[config.mk]
export PLATFORM = asap7
export DESIGN_NAME = mux_rr_arbiter
export DESIGN_NICKNAME = d
export VERILOG_FILES = /design/src/rtl/mux_rr_arbiter.sv
export SDC_FILE = /design/constraint.sdc
export NUM_CORES = 1
export LEC_CHECK = 0
export ABC_AREA = 1
export BUFFER_PORTS_ARGS = -buffer_cell BUFx2_ASAP7_75t_R
export CAP_MARGIN = 20
export CELL_PAD_IN_SITES_DETAIL_PLACEMENT = 1
export CELL_PAD_IN_SITES_GLOBAL_PLACEMENT = 1
export CORE_MARGIN = 0.75
export CORE_UTILIZATION = 31
export CORNER = BC
export CTS_CLUSTER_DIAMETER = 30
export DETAILED_ROUTE_END_ITERATION = 8
export PLACE_DENSITY_LB_ADDON = 0.1
export SYNTH_ARGS = -nofsm -noshare
export SYNTH_HDL_FRONTEND = slang
export SYNTH_SLANG_ARGS = --single-unit
export TNS_END_PERCENT = 10
[constraint.sdc]
# times in ps, capacitances in fF
create_clock -name clk -period 290 [get_ports clk]
set_input_delay 58 -clock clk [delete_from_list [all_inputs] [get_ports clk]]
set_output_delay 58 -clock clk [all_outputs]
set_load 0.5 [all_outputs]
[src/rtl/mux_rr_arbiter.sv]
// mux_rr_arbiter: two-input packet mux with a round-robin grant FSM.
//   A requester owns the mux from its grant until the beat carrying its last
//   flag. It may drop req or see out_ready low while it holds the grant; the
//   grant stays put. On the final beat, ownership passes straight to the other
//   requester if it is requesting, so no idle cycle is inserted.
//
// Optional feature: define MUX_ARB_TIMEOUT_EN to force release after MAX_HOLD
//   consecutive granted cycles without a beat. In that cycle, timeout pulses.
//
// Ports:
//   clk, rst_n          clock, asynchronous active-low reset
//   din_0/din_1         requester data (DATA_W)
//   req_0/req_1         requester valid/request
//   last_0/last_1       final beat of the requester's packet
//   out_ready           downstream accepts the current beat
//   gnt_0/gnt_1         ownership (one-hot or zero)
//   sel                 registered mux select (1 = din_1)
//   mux_out             combinational sel ? din_1 : din_0
//   out_valid           owner is presenting a beat
//   timeout             one-cycle pulse on forced release
module mux_rr_arbiter #(
   parameter int DATA_W   = 8,
   parameter int MAX_HOLD = 16
) (
   input  logic              clk,
   input  logic              rst_n,
   input  logic [DATA_W-1:0] din_0,
   input  logic [DATA_W-1:0] din_1,
   input  logic              req_0,
   input  logic              req_1,
   input  logic              last_0,
   input  logic              last_1,
   input  logic              out_ready,
   output logic              gnt_0,
   output logic              gnt_1,
   output logic              sel,
   output logic [DATA_W-1:0] mux_out,
   output logic              out_valid,
   output logic              timeout
);

   typedef enum logic [1:0] {IDLE = 2'd0, GRANT_0 = 2'd1, GRANT_1 = 2'd2} state_t;

   state_t state, state_nxt;
   logic   last_win, last_win_nxt;   // 1 after reset, so requester 0 goes first
   logic   sel_nxt;
   logic   beat, own_last, release_grant, force_rel;

   assign beat          = out_valid & out_ready;
   assign own_last      = (state == GRANT_1) ? last_1 : last_0;
   assign release_grant = (beat & own_last) | force_rel;

`ifdef MUX_ARB_TIMEOUT_EN
   localparam int CNT_W = (MAX_HOLD > 1) ? $clog2(MAX_HOLD) : 1;
   logic [CNT_W-1:0] stall_cnt;

   // Fires during the MAX_HOLD-th consecutive stalled granted cycle.
   assign force_rel = (state != IDLE) & ~beat & (stall_cnt == CNT_W'(MAX_HOLD - 1));

   always_ff @(posedge clk or negedge rst_n) begin
      if (!rst_n)
         stall_cnt <= '0;
      else if (state == IDLE || beat || state_nxt != state)
         stall_cnt <= '0;
      else
         stall_cnt <= stall_cnt + 1'b1;
   end
`else
   assign force_rel = 1'b0;
`endif

   assign timeout = force_rel;

   // State register. sel is kept as its own flop so it is a registered output.
   always_ff @(posedge clk or negedge rst_n) begin
      if (!rst_n) begin
         state    <= IDLE;
         last_win <= 1'b1;
         sel      <= 1'b0;
      end else begin
         state    <= state_nxt;
         last_win <= last_win_nxt;
         sel      <= sel_nxt;
      end
   end

   // Next-state logic.
   always_comb begin
      state_nxt = state;
      case (state)
         IDLE: begin
            if (req_0 && req_1) state_nxt = last_win ? GRANT_0 : GRANT_1;
            else if (req_0)     state_nxt = GRANT_0;
            else if (req_1)     state_nxt = GRANT_1;
         end
         GRANT_0: if (release_grant) state_nxt = req_1 ? GRANT_1 : IDLE;
         GRANT_1: if (release_grant) state_nxt = req_0 ? GRANT_0 : IDLE;
         default: state_nxt = IDLE;
      endcase

      last_win_nxt = last_win;
      if (state_nxt == GRANT_0 && state != GRANT_0) last_win_nxt = 1'b0;
      if (state_nxt == GRANT_1 && state != GRANT_1) last_win_nxt = 1'b1;
      sel_nxt = (state_nxt == GRANT_1);
   end

   // Output logic.
   always_comb begin
      gnt_0     = (state == GRANT_0);
      gnt_1     = (state == GRANT_1);
      out_valid = (gnt_0 & req_0) | (gnt_1 & req_1);
      mux_out   = sel ? din_1 : din_0;
   end

endmodule

==> flow_metrics.env <==
export IMPL_antenna_cells_inserted=0
export IMPL_skew_ps=1.18
export IMPL_grt_setup_unrepaired="false"
export IMPL_synth_top_area_cell="DFFASRHQNx1"
export IMPL_drc_errors=0
export IMPL_max_freq_ghz=4.57
export IMPL_synth_warnings=1
export IMPL_p_sw_w=0.000103
export IMPL_busiest_layer="M2"
export IMPL_status="completed"
export IMPL_fp_dieH_um=6.14
export IMPL_htree_levels=1
export IMPL_comb_power_share_pct=72.1
export IMPL_cts_setup_buffers=0
export IMPL_wl_um=157
export IMPL_drv_slew=0
export IMPL_ys_top_cells_by_area="DFFASRHQNx1, AND2x2, AO21x1"
export IMPL_hold_buffers=0
export IMPL_wl_per_cell_um=1.23
export IMPL_cts_buffers=3
export IMPL_irDropWorstVdd_mv=4.72
export IMPL_p_int_w=0.000137
export IMPL_tns_ps=0
export IMPL_die_area_sq_um=37.7
export IMPL_leakagePower_nw=5.95
export IMPL_async_reset_ff_share_pct=100
export IMPL_grtUsageTotal_pct=5.46
export IMPL_maxCapViolations=0
export IMPL_via_per_inst=4.55
export IMPL_synth_cell_types=23
export IMPL_dpl_hpwl_um=139
export IMPL_hold_path_class="input pin to async pin"
export IMPL_ys_seq_area_share_pct=17.0
export IMPL_antenna_left=0
export IMPL_fin_crit_sh_pct=75.5
export IMPL_grt_max_degree=15
export IMPL_crit_path_start_kind="register"
export IMPL_use_m4_pct=2.86
export IMPL_grt_pass1_vias=621
export IMPL_grtUsagem2_pct=11.1
export IMPL_p_clk_share_pct=10.9
export IMPL_syn_cell_area_sq_um=6.68
export IMPL_crit_path_max_fanout=6
export IMPL_timing_hold_ws_ps=25.4
export IMPL_ys_flop_type="DFFASRHQNx1"
export IMPL_max_stage_delay_ps=69
export IMPL_portBuffers=34
export IMPL_rows=16
export IMPL_final_setup_viol_count=0
export IMPL_dr_pass1_iters=2
export IMPL_cp_arrival_ps=161
export IMPL_pin_count=36
export IMPL_synth_top_area_share_pct=17.0
export IMPL_cts_sinks=3
export IMPL_die_w_um=6.14
export IMPL_ys_seq_elements=3
export IMPL_yosysMostFrequentCell="AND2x2"
export IMPL_r2r_slack_ps=113
export IMPL_tritoncts="built"
export IMPL_worstSkewPairLatency_ps=25
export IMPL_drt_first_iter_violations=1
export IMPL_fin_crit_ps=219
export IMPL_relSlewSlack_pct=76.3
export IMPL_end_kind="output port"
export IMPL_coreArea_sq_um=19.8
export IMPL_crit_top_cell="NAND2x2"
export IMPL_clockBufferDepth=2
export IMPL_cts_resized=0
export IMPL_gp_congestion=0.479
export IMPL_avgSynthCellArea_sq_um=0.113
export IMPL_drive_gt1_share_pct=64.6
export IMPL_start_util_pct=33.7
export IMPL_grt_ovfl_total=0
export IMPL_finalHoldViolCount=0
export IMPL_gr_usage_m3_pct=9.87
export IMPL_path_cells="INVx5 > NOR2x2 > NAND2x2 > NAND2x2 > BUFx2"
export IMPL_worst_ep_required_time_ps=232
export IMPL_grt_pass1_wl_um=250
export IMPL_fin_nets=120
export IMPL_cp_slowest_cell="DFFASRHQNx1"
export IMPL_pwr_density_cell_nw_per_um2=23500
export IMPL_ctsRootBufferMaster="BUFx2"
export IMPL_crit_type="register to output port"
export IMPL_seqPwrFrac_pct=17.0
export IMPL_syn_to_final_growth_pct=52.4
export IMPL_p_sw_share_pct=43.0
export IMPL_syn_inst=59
export IMPL_vias=583
export IMPL_synthTopCellsByCount="AND2x2, AO21x1, INVx1, OAI21x1, NAND2x2"
export IMPL_worst_pin_slew_ps=75.7
export IMPL_path_clk_slew_ps=8
-- logic make-up after synthesis --
| family | Yosys count | share of synthesized area, % |
|---|---|---|
| other | 2 | 1.31 |
| buffers and inverters | 11 | 11.8 |
| AOI/OAI and AO/OA | 17 | 26.0 |
| DFF | 3 | 17.0 |
| and+or+nand+nor | 26 | 43.9 |
-- final cells by class --
cell class / instances / area (sq um)
tie: 4 / 0.175
timing repair buffer: 35 / 2.57
sequential: 3 / 1.14
tap: 32 / 0.933
multi-input combinational: 43 / 4.67
clock buffer: 4 / 0.292
fill: 174 / 9.65
inverter: 7 / 0.408
-- worst max-delay path, delay by kind of cell, from the launching register on --
family | cells | cell delay [ps]
flops | 1 | 69
buf+inv | 2 | 30
simple gates | 3 | 34
-- cell usage in the layout (no fill, tap or decap), drive strengths merged --
master / count
BUF: 39
TIELO: 1
NOR2: 5
TIEHI: 3
AOI21: 3
AND3: 2
AO21: 8
OAI21: 5
OR4: 1
NAND2: 5
OA21: 1
NAND3: 1
AND2: 11
OR2: 1
INV: 7
DFFASRHQN: 3
-- power by group through the flow --
stage | Clock (W) | Sequential [W] | Combinational [W]
after floorplan | 0 | 0.0000373 | 0.000141
after global placement | 0 | 0.0000412 | 0.000174
after detailed placement | 0 | 0.0000412 | 0.000175
after CTS | 0.0000264 | 0.0000411 | 0.000175
after global routing | 0.0000275 | 0.0000416 | 0.000183
final | 0.0000262 | 0.0000408 | 0.000173
-- stage by stage --
stage,power (W),worst slack [ps],area (sq um),instances,utilization (%)
6_report,0.000240,71.1,10.2,128,51.3
5_1_grt,0.000252,63.9,10.2,128,51.3
4_1_cts,0.000243,70.1,10.2,128,51.3
3_5_place_dp,0.000216,97.2,9.89,124,49.9
3_3_place_gp,0.000216,98.4,9.89,124,49.9
2_1_floorplan,0.000178,113,6.77,61,-
-- sequential cells by signal, indices dropped and copies added, names as in the netlist --
name,flops
last_win,1
state,2
-- routing by layer --
metal	part of all wire, %	wire, um
M7	0	0
M4	16	25
M3	38	59
M5	7.0	11
M6	0	0
M2	38	60
-- path summary, 6_finish.rpt --
| path | from | to | cells after the start |
|---|---|---|---|
| max in group asynchronous | rst_n | last_win | 1 |
| min in group clk | last_win | last_win | 1 |
| max reg2reg | state[1] | state[0] | 8 |
| min | rst_n | state[1] | 1 |
| min reg2reg | last_win | last_win | 1 |
| max | state[0] | out_valid | 5 |
Power figures use the tool's default switching activity.
